===== src/rtl/ifetch_stage_pkg.sv =====
// Shared definitions for the instruction fetch stage: constants, state and PC-select encodings, IF/ID payload.
package ifetch_stage_pkg;

  localparam int unsigned XLEN = 32;

  localparam logic [XLEN-1:0] RESET_PC  = 32'h0000_0000;
  localparam logic [XLEN-1:0] NOP_INSTR = 32'h0000_0013;
  localparam logic [XLEN-1:0] PC_STEP   = 32'h0000_0004;

  typedef enum logic [1:0] {
    BOOT   = 2'd0,
    RUN    = 2'd1,
    HALTED = 2'd2
  } fetch_state_e;

  typedef enum logic [1:0] {
    PC_HOLD = 2'd0,
    PC_INC  = 2'd1,
    PC_LOAD = 2'd2
  } pc_sel_e;

  typedef struct packed {
    logic [XLEN-1:0] instr;
    logic [XLEN-1:0] pc;
    logic            valid;
  } ifid_t;

  localparam ifid_t IFID_BUBBLE = '{instr: NOP_INSTR, pc: '0, valid: 1'b0};

  // Instruction addresses must be word aligned.
  function automatic logic is_misaligned(input logic [XLEN-1:0] addr);
    return addr[1:0] != 2'b00;
  endfunction

endpackage


===== src/rtl/ifetch_stage_pc_unit.sv =====
// PC register with next-PC mux: hold, sequential +4 (mod 2^32), or redirect load.
module ifetch_stage_pc_unit
  import ifetch_stage_pkg::*;
(
  input  logic            clk,
  input  logic            rst,
  input  pc_sel_e         sel_i,
  input  logic [XLEN-1:0] target_i,
  output logic [XLEN-1:0] pc_o
);

  logic [XLEN-1:0] pc_q;
  logic [XLEN-1:0] pc_d;

  // Next-PC selection; the +4 wraps naturally at 32 bits.
  always_comb begin
    pc_d = pc_q;
    case (sel_i)
      PC_INC:  pc_d = XLEN'(pc_q + PC_STEP);
      PC_LOAD: pc_d = target_i;
      default: pc_d = pc_q;
    endcase
  end

  // PC register, synchronous active-low reset.
  always_ff @(posedge clk) begin
    if (!rst) begin
      pc_q <= RESET_PC;
    end else begin
      pc_q <= pc_d;
    end
  end

  assign pc_o = pc_q;

endmodule


===== src/rtl/ifetch_stage.sv =====
// Instruction fetch stage: fetch FSM, IF/ID pipeline register and sticky halt around the PC unit.
module ifetch_stage
  import ifetch_stage_pkg::*;
(
  input  logic            clk,
  input  logic            rst,
  output logic [XLEN-1:0] imem_addr_out_if,
  input  logic [XLEN-1:0] imem_data_in_if,
  input  logic            stall_in_if,
  input  logic            redirect_in_if,
  input  logic [XLEN-1:0] redirect_pc_in_if,
  input  logic            halt_req_in_if,
  output logic [XLEN-1:0] instr_out_if,
  output logic [XLEN-1:0] pc_out_if,
  output logic            valid_out_if,
  output logic            halt_out_if
);

  fetch_state_e    state_q;
  ifid_t           ifid_q;
  logic            halt_q;
  logic [XLEN-1:0] pc;
  pc_sel_e         pc_sel;
  logic            enter_halt_c;

  // A halt request or a misaligned redirect target both stop fetch for good.
  assign enter_halt_c = halt_req_in_if
                      | (redirect_in_if & is_misaligned(redirect_pc_in_if));

  // PC update only in RUN; redirect beats stall, halt beats everything.
  always_comb begin
    pc_sel = PC_HOLD;
    if (state_q == RUN) begin
      if (enter_halt_c) begin
        pc_sel = PC_HOLD;
      end else if (redirect_in_if) begin
        pc_sel = PC_LOAD;
      end else if (!stall_in_if) begin
        pc_sel = PC_INC;
      end
    end
  end

  ifetch_stage_pc_unit u_pc_unit (
    .clk      (clk),
    .rst      (rst),
    .sel_i    (pc_sel),
    .target_i (redirect_pc_in_if),
    .pc_o     (pc)
  );

  // Fetch FSM with the IF/ID register and sticky halt flag.
  always_ff @(posedge clk) begin
    if (!rst) begin
      state_q <= BOOT;
      ifid_q  <= IFID_BUBBLE;
      halt_q  <= 1'b0;
    end else begin
      case (state_q)
        BOOT: begin
          state_q <= RUN;
        end
        RUN: begin
          if (enter_halt_c) begin
            state_q <= HALTED;
            halt_q  <= 1'b1;
            ifid_q  <= IFID_BUBBLE;
          end else if (redirect_in_if) begin
            ifid_q <= IFID_BUBBLE;
          end else if (!stall_in_if) begin
            ifid_q <= '{instr: imem_data_in_if, pc: pc, valid: 1'b1};
          end
        end
        HALTED: begin
          state_q <= HALTED;
        end
        default: begin
          state_q <= BOOT;
          ifid_q  <= IFID_BUBBLE;
        end
      endcase
    end
  end

  assign imem_addr_out_if = pc;
  assign instr_out_if     = ifid_q.instr;
  assign pc_out_if        = ifid_q.pc;
  assign valid_out_if     = ifid_q.valid;
  assign halt_out_if      = halt_q;

endmodule


===== config.mk =====
export PLATFORM = ihp-sg13g2
export DESIGN_NAME = ifetch_stage
export DESIGN_NICKNAME = d
export VERILOG_FILES = /design/src/rtl/ifetch_stage_pkg.sv /design/src/rtl/ifetch_stage_pc_unit.sv /design/src/rtl/ifetch_stage.sv
export SDC_FILE = /design/constraint.sdc
export NUM_CORES = 1
export LEC_CHECK = 0
export BUFFER_PORTS_ARGS = -buffer_cell sg13g2_buf_2
export CORE_ASPECT_RATIO = 0.6
export CORE_MARGIN = 20
export CORE_UTILIZATION = 25
export DETAILED_ROUTE_END_ITERATION = 12
export PLACE_DENSITY_LB_ADDON = 0.08
export SYNTH_ARGS = -nofsm -noshare
export SYNTH_HDL_FRONTEND = slang
export SYNTH_SLANG_ARGS = --single-unit

===== constraint.sdc =====
create_clock -name clk -period 2.05 [get_ports clk]
set_input_delay 0.1025 -clock clk [delete_from_list [all_inputs] [get_ports clk]]
set_output_delay 0.1025 -clock clk [all_outputs]
set_load 0.1 [all_outputs]

==> out/qor.txt, run 1 <==
Final hold vios: 0
Sequential-to-total area share from yosys stat: 0.5593
Area grow syn2layout: 41.98%
Violated checks: fanout limit
Mean routed wirelength per cell: 30.02 um
Multi-input logic area: 0.003152 mm2
Main combinational cell family by area after synthesis: simple AND/OR/NAND/NOR gates
Critical path class: reg -> reg
Max-slew violation count: 0
Worst Path Buf+Inv: 0
Core Area: 0.03220 mm2
Cell variety after synth: 32
Cell Pwr Density: 393.2 mW/mm2
Num ports: 167
Nets: 895
Vias in the first global route: 4,871
Post-route cell area: 0.01194 mm2
Wire length on Metal2: 12,700 um
Worst path slowest cell: nor4_1
Cell depth of the worst flop-to-flop path: 5
Synth top cells by count: dfrbpq_1, nor2_1, a22oi_1
Min-delay worst type: in -> reg
Critical Path RT: 2.22 ns
Hold buffer count at cts: 34
Share of synthesized area spent on multiplexers: 0.002158
Top sig layer: Metal5
All-Layer GR Usage: 0.06429
Die area: 0.05040 mm2
CP max FO: 6
Fill cell total of the finished layout: 2,088
Clk Latency, worst-skew pair: 0.30 ns
Count leader, synth: dfrbpq_1
CP startpoint: u_pc_unit.pc_o[9]
Status: finished with violations
DRT Pass-1 Iters: 4
Cell Rows: 36
Clock slew at reported path FFs: 0.03 ns
Post-synth top area share: 0.5593
Worst slew pin tran: 0.4347 ns
Share of layout cells above drive strength 1: 0.2318
H-Tree Depth: 4
Critical Path End: u_pc_unit.pc_o[29]
Final setup viols: 0
Lkg Pwr: 1.328 uW
Main synth FF type: dfrbpq_1
Register Area: 0.004703 mm2
Worst Path Arrival: 1.77 ns
Die H: 182.1 um
CTS tree: built
Post-synthesis simple-gate area fraction: 0.1929
RR Startpoint: u_pc_unit.pc_o[9]
# Post-CTS Setup Buffers: 0
# diodes: 0
DR iter-0 viols: 177
Maxcap violations: 0
Pins over their fanout limit: 1
CTS Buf Count: 17
Tapcells: 0
Mapped Avg Cell Area: 16.69 um2
Top cell type by total area after synthesis: dfrbpq_1
Max-slew headroom: 0.8266
Total Wirelength: 24,730 um
R2r setup slk: 0.45 ns
Metal3 wire len: 11,650 um
DRC violations left: 0
Total grt overflow: 0
Initial Util: 0.2612
WHS: 0.02024 ns
XOR/XNOR share of the synthesized area: 0
Delay of the slowest critical-path stage: 0.37 ns
Clock buffer depth: 2
Flops & latches, synth: 96
Final Skew: 0.002595 ns
FMAX: 0.6257 GHz
CP Cell Sequence: nand4_1 > nor4_1 > nand3_1 > nor3_1 > a221oi_1
Via density: 5.522
Die span in x: 276.8 um
Area contributors post-synth: dfrbpq_1, a22oi_1, nor2_1, o21ai_1, buf_1
Reg2reg end: u_pc_unit.pc_o[29]
Critical path's top delay family: simple AND/OR/NAND/NOR gates
Worst Setup End Kind: register
Fin crit share: 0.7796
Area post-placement: 0.01064 mm2
Worst Setup Start Kind: register
CTS sink count: 96
YS warnings: 1
Routed wl Metal4: 365 um
Setup TNS: 0 ns
First-pass GRT wire length: 36,160 um
Post-CTS Resized: 0
Vias: 4,550
Root Driver: buf_8
Cell count after synthesis: 504
Largest net degree at the start of global routing: 17
Initial antenna violation count: 0
Fin util: 0.3709
Max VDD drop: 5.379 mV
Critical Path Stages: 5
Min Tclk post-route: 1.598 ns
Unrepaired setup endpoints after global routing: no
Port buffer count: 162
Final Wtd Congestion: 0.5190
Post-route ant nets: 0
Mapped cell area: 0.008412 mm2
Compound-Gate Fraction of Synth Area: 0.1794
Post-DP HPWL: 19,800 um
## routing by layer
layer | vias up | track usage
Metal5 | - | 0
Metal4 | 2 | 0.001027
Metal3 | 58 | 0.1129
Metal2 | 2076 | 0.1466
Metal1 | 2414 | -
## per-stage QoR
step,setup slack (ns),std cells,total power [uW]
global route,0.2738,824,4851
CTS,0.4530,824,4755
finish,0.4518,824,4696
detailed placement,0.4607,773,2928
global placement,0.4685,773,2926
floorplan,0.4189,602,2808
## final cells by class
type | count | share of cell area
flip-flops and latches | 96 | 0.3938
repair buffers | 256 | 0.2069
inverters | 26 | 0.01185
tie cells | 100 | 0.06077
multi-input cells | 329 | 0.2639
clock buffers | 17 | 0.06275
## cells by family after synthesis
family / Yosys count
compound gates: 144
other cells: 2
simple gates: 184
flops: 96
buf+inv: 77
mux: 1
## state kept, by name, summed over array words and instances, names as in the netlist
register and flops:
state_q 2, valid_out_if 1, u_pc_unit.pc_o 30, instr_out_if 32, pc_out_if 30, halt_out_if 1
## power breakdown
| group | total [uW] | switching [uW] | internal [uW] |
|---|---|---|---|
| logic | 369 | 245 | 124 |
| clock network | 1750 | 582 | 1170 |
| registers | 2580 | 15.6 | 2560 |
## worst reg2reg max path: stages (launching register included)
cell and delay, ns:
dfrbpq_1 0.24, nand4_1 0.33, nor4_1 0.37, nand3_1 0.29, nor3_1 0.14, a221oi_1 0.09
## worst min-delay path by stage
stage / depth (start not counted) / from / endpoint
after detailed placement: 2 / halt_out_if / halt_out_if
after global routing: 3 / redirect_pc_in_if[23] / u_pc_unit.pc_o[23]
after floorplan: 2 / imem_data_in_if[10] / instr_out_if[10]
after global placement: 2 / halt_out_if / halt_out_if
after CTS: 3 / imem_data_in_if[0] / instr_out_if[0]
final: 3 / imem_data_in_if[0] / instr_out_if[0]
## layout by cell type, fill, tap and decap left out, types with 2 or more instances in the layout
cell type,instances
tiehi,96
buf_1,54
buf_2,168
and4_1,7
inv_1,26
nand3_1,11
buf_16,16
nor2_1,92
dfrbpq_1,96
a21oi_1,19
nand2_1,7
tielo,4
a21o_1,3
nand4_1,6
and2_1,9
nor3_2,3
nor3_1,15
nand2b_1,7
dlygate4sd3_1,34
a22oi_1,65
a221oi_1,14
or4_1,2
nor4_1,13
o21ai_1,43
nor2b_1,5
(Power assumes the default switching activity.)
==> inputs of run 2 (changes only) <==
--- a/config.mk
+++ b/config.mk
@@ -5,6 +5,7 @@
 export SDC_FILE = /design/constraint.sdc
 export NUM_CORES = 1
 export LEC_CHECK = 0
+export ABC_AREA = 1
 export BUFFER_PORTS_ARGS = -buffer_cell sg13g2_buf_2
 export CORE_ASPECT_RATIO = 0.6
 export CORE_MARGIN = 20
==> constraint.sdc (replaced) <==
create_clock -name clk -period 1.3 [get_ports clk]
set_input_delay 0.065 -clock clk [delete_from_list [all_inputs] [get_ports clk]]
set_output_delay 0.065 -clock clk [all_outputs]
set_load 0.1 [all_outputs]
==> run 2 against run 1 <==
- the flow finishes with violations (fanout limit, setup timing)
- area after synthesis down 2.8%
- die area fell by 2.3%
- global-route usage is 0.16 points higher
- total power increased by 63%
- wire length fell by 3.1%
- clock power up 68%
- via count decreased by 0.35%
- critical endpoint unchanged
- largest power group unchanged
==> out/qor.txt, run 2 <==
Min-delay worst type: in -> reg
Min Tclk post-route: 2.293 ns
Port buffer count: 162
Via density: 5.021
Area grow syn2layout: 59.05%
Clock slew at reported path FFs: 0.03 ns
Worst Setup Start Kind: register
# diodes: 0
CP max FO: 3
Delay of the slowest critical-path stage: 0.19 ns
H-Tree Depth: 4
Root Driver: buf_8
Most frequent CP cell: nor3_2
Core Area: 0.03168 mm2
Tapcells: 0
Post-DP HPWL: 18,940 um
Largest net degree at the start of global routing: 17
Main synth FF type: dfrbpq_1
Lkg Pwr: 1.246 uW
Unrepaired setup endpoints after global routing: yes
CTS Buf Count: 17
DP Cell Count: 815
Vias in the first global route: 5,089
Critical Path RT: 1.48 ns
Share of layout cells above drive strength 1: 0.2868
Flops & latches, synth: 96
Nets: 959
CTS tree: built
Synth top cells by count: dfrbpq_1, nor2_1, a22oi_1
Final hold vios: 0
Mapped cell area: 0.008174 mm2
Die area: 0.04923 mm2
Final Wtd Congestion: 0.5109
Total Wirelength: 23,960 um
Count leader, synth: dfrbpq_1
Die H: 180.1 um
R2r setup slk: -0.99 ns
Final Skew: 0.004140 ns
Final setup viols: 19
DRC violations left: 0
Area contributors post-synth: dfrbpq_1, a22oi_1, nor2_1, o21ai_1, a21oi_1
Post-route ant nets: 0
CTS sink count: 96
DR iter-0 viols: 183
Top cell type by total area after synthesis: dfrbpq_1
Pins over their fanout limit: 1
Critical path class: reg -> reg
Total grt overflow: 0
Clk Latency, worst-skew pair: 0.30 ns
Max-slew headroom: 0.9060
Violated checks: fanout limit, setup timing
Cell variety after synth: 26
Vias: 4,534
DRT Pass-1 Iters: 4
Worst Path Arrival: 2.47 ns
Cell count after synthesis: 487
Worst Setup End Kind: register
Max FFs per register: 32
Commonest non-fill, non-tap cells in the layout: buf_2, buf_1, tiehi, dfrbpq_1, nor2_1
All-Layer GR Usage: 0.06588
Sequential-to-total area share from yosys stat: 0.5755
Cell Rows: 36
Num ports: 167
First-pass GRT wire length: 36,670 um
Final setup margin: -0.9933 ns
Fin crit share: 1.764
CP Cell Sequence: nand2_2 > nor3_2 > nand4_1 > nor3_2 > nand4_1 > buf_4 > nor3_2 > nand4_1 > nor3_2 > nand4_1 > buf_2 > nor3_2 > nand3_1 > buf_1 > o21ai_1 > nand2b_1 > a21o_1 > a21oi_1
Maxcap violations: 0
FMAX: 0.4361 GHz
Worst slew pin tran: 0.2356 ns
Status: finished with violations
Mapped Avg Cell Area: 16.78 um2
Cell Pwr Density: 587.2 mW/mm2
Commonest non-fill, non-tap cell in the layout: buf_2
Max-slew violation count: 0
Worst path slowest cell: dfrbpq_2
Mean routed wirelength per cell: 26.53 um
Max VDD drop: 7.457 mV
Die span in x: 273.4 um
Post-synth top area share: 0.5755
YS warnings: 1
Post-Layout Cell Count: 903
Place WS: -1.045 ns
Initial antenna violation count: 0
Initial Util: 0.2580
Clock buffer depth: 2
[run 2: what timing repair did]
item / 4_1_cts / 5_1_grt
pin swaps: 8 / 6
setup buffers: 61 / 11
hold buffers: 40 / 1
hold endpoints to repair: 41 / 1
setup endpoints to repair: 19 / 53
gates resized for setup: 25 / 15
[run 2: area by class of cell]
| class | count | area, um2 |
|---|---|---|
| Clock buffer | 32 | 858.2 |
| Timing Repair Buffer | 325 | 3467 |
| Multi-Input combinational cell | 308 | 2987 |
| Tie cell | 100 | 725.8 |
| Fill cell | 2020 | 18680 |
| Sequential cell | 96 | 4716 |
| Inverter | 42 | 246.8 |
[run 2: report_power, final]
group | internal, uW | switching [uW]
logic | 255 | 389
registers | 4040 | 13.4
clock network | 1970 | 967
[run 2: final timing paths]
check | startpoint | endpoint | cells past startpoint
worst min-delay path | imem_data_in_if[4] | instr_out_if[4] | 4
worst max-delay path | u_pc_unit.pc_o[3] | u_pc_unit.pc_o[29] | 18
worst min register to register | state_q[1] | state_q[0] | 1
worst max register to register | u_pc_unit.pc_o[3] | u_pc_unit.pc_o[29] | 18
[run 2: logic make-up (layout without fill, tap and decap cells)]
logic type	after synthesis	count (layout)	share of synthesized area
AO/OA/AOI/OAI	159	159	0.2022
AND/OR/NAND/NOR	140	140	0.1388
flip-flops	96	96	0.5755
buffers and inverters	81	399	0.06572
XOR/XNOR	9	9	0.01599
other	2	100	0.001776
[run 2: per-stage QoR]
step | cell area (um2) | power, uW | util | TNS, ns | hold WS, ns
5_1_grt | 13000 | 7879 | 0.4104 | -16.57 | 0.003996
3_5_place_dp | 11160 | 4651 | 0.3523 | -14.48 | 0.2569
4_1_cts | 13230 | 7717 | 0.4175 | -17.92 | 0.0002102
2_1_floorplan | 8901 | 4391 | - | -14.39 | 0.1383
3_3_place_gp | 11160 | 4646 | 0.3523 | -13.25 | 0.2510
6_report | 13000 | 7634 | 0.4104 | -12.36 | 0.02601
[run 2: metal layers]
layer	global-route usage	part of all wire	wire, um
Metal2	0.1635	0.55	13230
Metal3	0.1044	0.44	10600
Metal4	0.001032	0.0056	135
Metal5	0	0	0
[run 2: worst max-delay path: cells and delay by family (launching register included)]
kind	cells	cell delay (ns)
simple gates	12	1.37
compound gates	3	0.26
flops	1	0.19
buf+inv	3	0.36
==> inputs of run 3 (changes only) <==
--- a/config.mk
+++ b/config.mk
@@ -7,9 +7,11 @@
 export LEC_CHECK = 0
 export ABC_AREA = 1
 export BUFFER_PORTS_ARGS = -buffer_cell sg13g2_buf_2
+export CELL_PAD_IN_SITES_DETAIL_PLACEMENT = 2
+export CELL_PAD_IN_SITES_GLOBAL_PLACEMENT = 2
 export CORE_ASPECT_RATIO = 0.6
 export CORE_MARGIN = 20
-export CORE_UTILIZATION = 25
+export CORE_UTILIZATION = 29
 export DETAILED_ROUTE_END_ITERATION = 12
 export PLACE_DENSITY_LB_ADDON = 0.08
 export SYNTH_ARGS = -nofsm -noshare
==> run 3 against run 2 <==
- the run still ends with fanout limit, setup timing unresolved
- utilization grew 6.9 points
- first-iteration DRC count shrank 1.1%
- worst hold slack lost 0.015 ns
- sequential power is essentially flat
- worst setup slack lost 0.17 ns
- non-clock buffer count grew 8
- cell area shrank 0.39%
- critical path depth shrank 1
- register-to-register slack lost 0.17 ns
- fmax shrank 6.9%
- wire length grew 12%
- clock power is essentially flat
- critical path type unchanged
- largest cell class unchanged
- largest power group unchanged
==> out/qor.txt, run 3 (synthesis results as in run 2) <==
Final Skew: 0.009784 ns
H-Tree Depth: 4
Sw Ratio: 0.1835
Share of layout cells above drive strength 1: 0.2799
Total Wirelength: 26,810 um
Psw: 1406 uW
# diodes: 0
Fill cell total of the finished layout: 1,782
DP Cell Count: 819
Critical path class: reg -> reg
Max FFs per register: 32
R2r setup slk: -1.16 ns
Routed wl Metal4: 125 um
Max VDD drop: 20.16 mV
Core Area: 0.02700 mm2
Fin crit share: 1.895
Area post-placement: 0.01116 mm2
Final Wtd Congestion: 0.5132
Worst Setup Start Kind: register
Die H: 170.0 um
CTS tree: built
Violated checks: fanout limit, setup timing
Total grt overflow: 0
Register Area: 0.004716 mm2
Final hold vios: 0
Die area: 0.04366 mm2
Setup TNS: -14.17 ns
Largest net degree at the start of global routing: 17
FMAX: 0.4058 GHz
Tapcells: 0
Final setup margin: -1.164 ns
Mean routed wirelength per cell: 29.42 um
Commonest non-fill, non-tap cells in the layout: buf_2, buf_1, tiehi, dfrbpq_1, nor2_1
Worst Path Arrival: 2.64 ns
Post-route ant nets: 0
Post-route cell area: 0.01295 mm2
Metal3 wire len: 10,790 um
Multi-input logic area: 0.002967 mm2
Vias: 4,623
Cell Rows: 33
Max-slew headroom: 0.9029
First-pass GRT wire length: 40,720 um
Worst Setup End Kind: register
Critical Path RT: 1.48 ns
Total power: 7660 uW
CTS Buf Count: 17
Status: finished with violations
DR iter-0 viols: 181
Unrepaired setup endpoints after global routing: yes
Initial Util: 0.3027
Wire length on Metal2: 15,880 um
Min-delay worst type: in -> reg
Pins over their fanout limit: 1
Lkg Pwr: 0.9430 uW
Final setup viols: 22
Place WS: -1.112 ns
Post-Layout Cell Count: 911
Seq pwr share: 0.529
Clock buffer depth: 2
Min Tclk post-route: 2.464 ns
Combinational Power Share: 0.084
Max-slew violation count: 0
Vias in the first global route: 5,387
Clk pwr share: 0.387
CP max FO: 3
Via density: 5.075
Area grow syn2layout: 58.42%
All-Layer GR Usage: 0.08248
Cell Pwr Density: 591.6 mW/mm2
Post-DP HPWL: 20,600 um
Port buffer count: 162
Clock slew at reported path FFs: 0.03 ns
Die span in x: 256.7 um
Root Driver: buf_8
Worst slew pin tran: 0.2434 ns
Nets: 967
DRC violations left: 0
Clk Latency, worst-skew pair: 0.30 ns
Commonest non-fill, non-tap cell in the layout: buf_2
Maxcap violations: 0
DRT Pass-1 Iters: 4
Initial antenna violation count: 0
P_int: 6254 uW
CTS sink count: 96
Num ports: 167
run 3: cell types whose count changed in the layout (fill, tap and decap cells not counted), moves of 2 or more:
cell           change
buf_1             +10
buf_2              +3
buf_8              -2
dlygate4sd3_1      -3
nor2_1             +2
nor2_2             -2
run 3: area by class of cell:
cell class,count,share of cell area
Sequential cell,96,0.3642
Timing Repair Buffer,333,0.2657
Multi-Input combinational cell,308,0.2291
Clock buffer,32,0.06627
Tie cell,100,0.05605
Inverter,42,0.01878
run 3: power groups by stage:
stage	clock network (uW)	registers, uW	logic [uW]
detailed placement	0	4090	553
global route	3130	4050	699
global placement	0	4090	543
CTS	3040	4050	626
floorplan	0	4200	193
finish	2960	4050	646
run 3: worst max-delay path: stages (launching register included):
cell	delay, ns
dfrbpq_2	0.19
nand2_2	0.06
nor3_2	0.13
nand4_1	0.18
nor3_2	0.15
nand4_1	0.16
buf_4	0.12
nor3_2	0.09
nand4_1	0.17
nor3_2	0.11
nand4_1	0.20
nor3_2	0.14
nand3_1	0.14
buf_2	0.12
o21ai_1	0.11
nand2b_1	0.09
a21o_1	0.12
a21oi_1	0.06
run 3: layer usage:
layer | vias up | global-route usage | part of all wire
Metal5 | - | 0 | 0
Metal4 | 0 | 0.0005067 | 0.0047
Metal3 | 25 | 0.1220 | 0.40
Metal2 | 2112 | 0.2187 | 0.59
Metal1 | 2486 | - | -
run 3: path summary, 6_finish.rpt:
| check | from | endpoint | cells after the start |
|---|---|---|---|
| setup / recovery | u_pc_unit.pc_o[3] | u_pc_unit.pc_o[29] | 17 |
| hold reg to reg | halt_out_if | halt_out_if | 2 |
| hold / removal | redirect_pc_in_if[5] | u_pc_unit.pc_o[5] | 3 |
| setup reg to reg | u_pc_unit.pc_o[3] | u_pc_unit.pc_o[29] | 17 |
run 3: what timing repair did:
| action | CTS | global route |
|---|---|---|
| hold endpoints to repair | 40 | 0 |
| gates resized for setup | 10 | 30 |
| setup buffers | 53 | 14 |
| hold buffers | 38 | 0 |
| pin swaps | 6 | 12 |
| setup endpoints to repair | 21 | 85 |
run 3: per-stage QoR:
step                  util  hold slack [ns]
finish              0.4795          0.01066
global route        0.4795         0.003115
CTS                 0.4792         0.003961
detailed placement  0.4132           0.2568
global placement    0.4132           0.2468
floorplan                -           0.1383
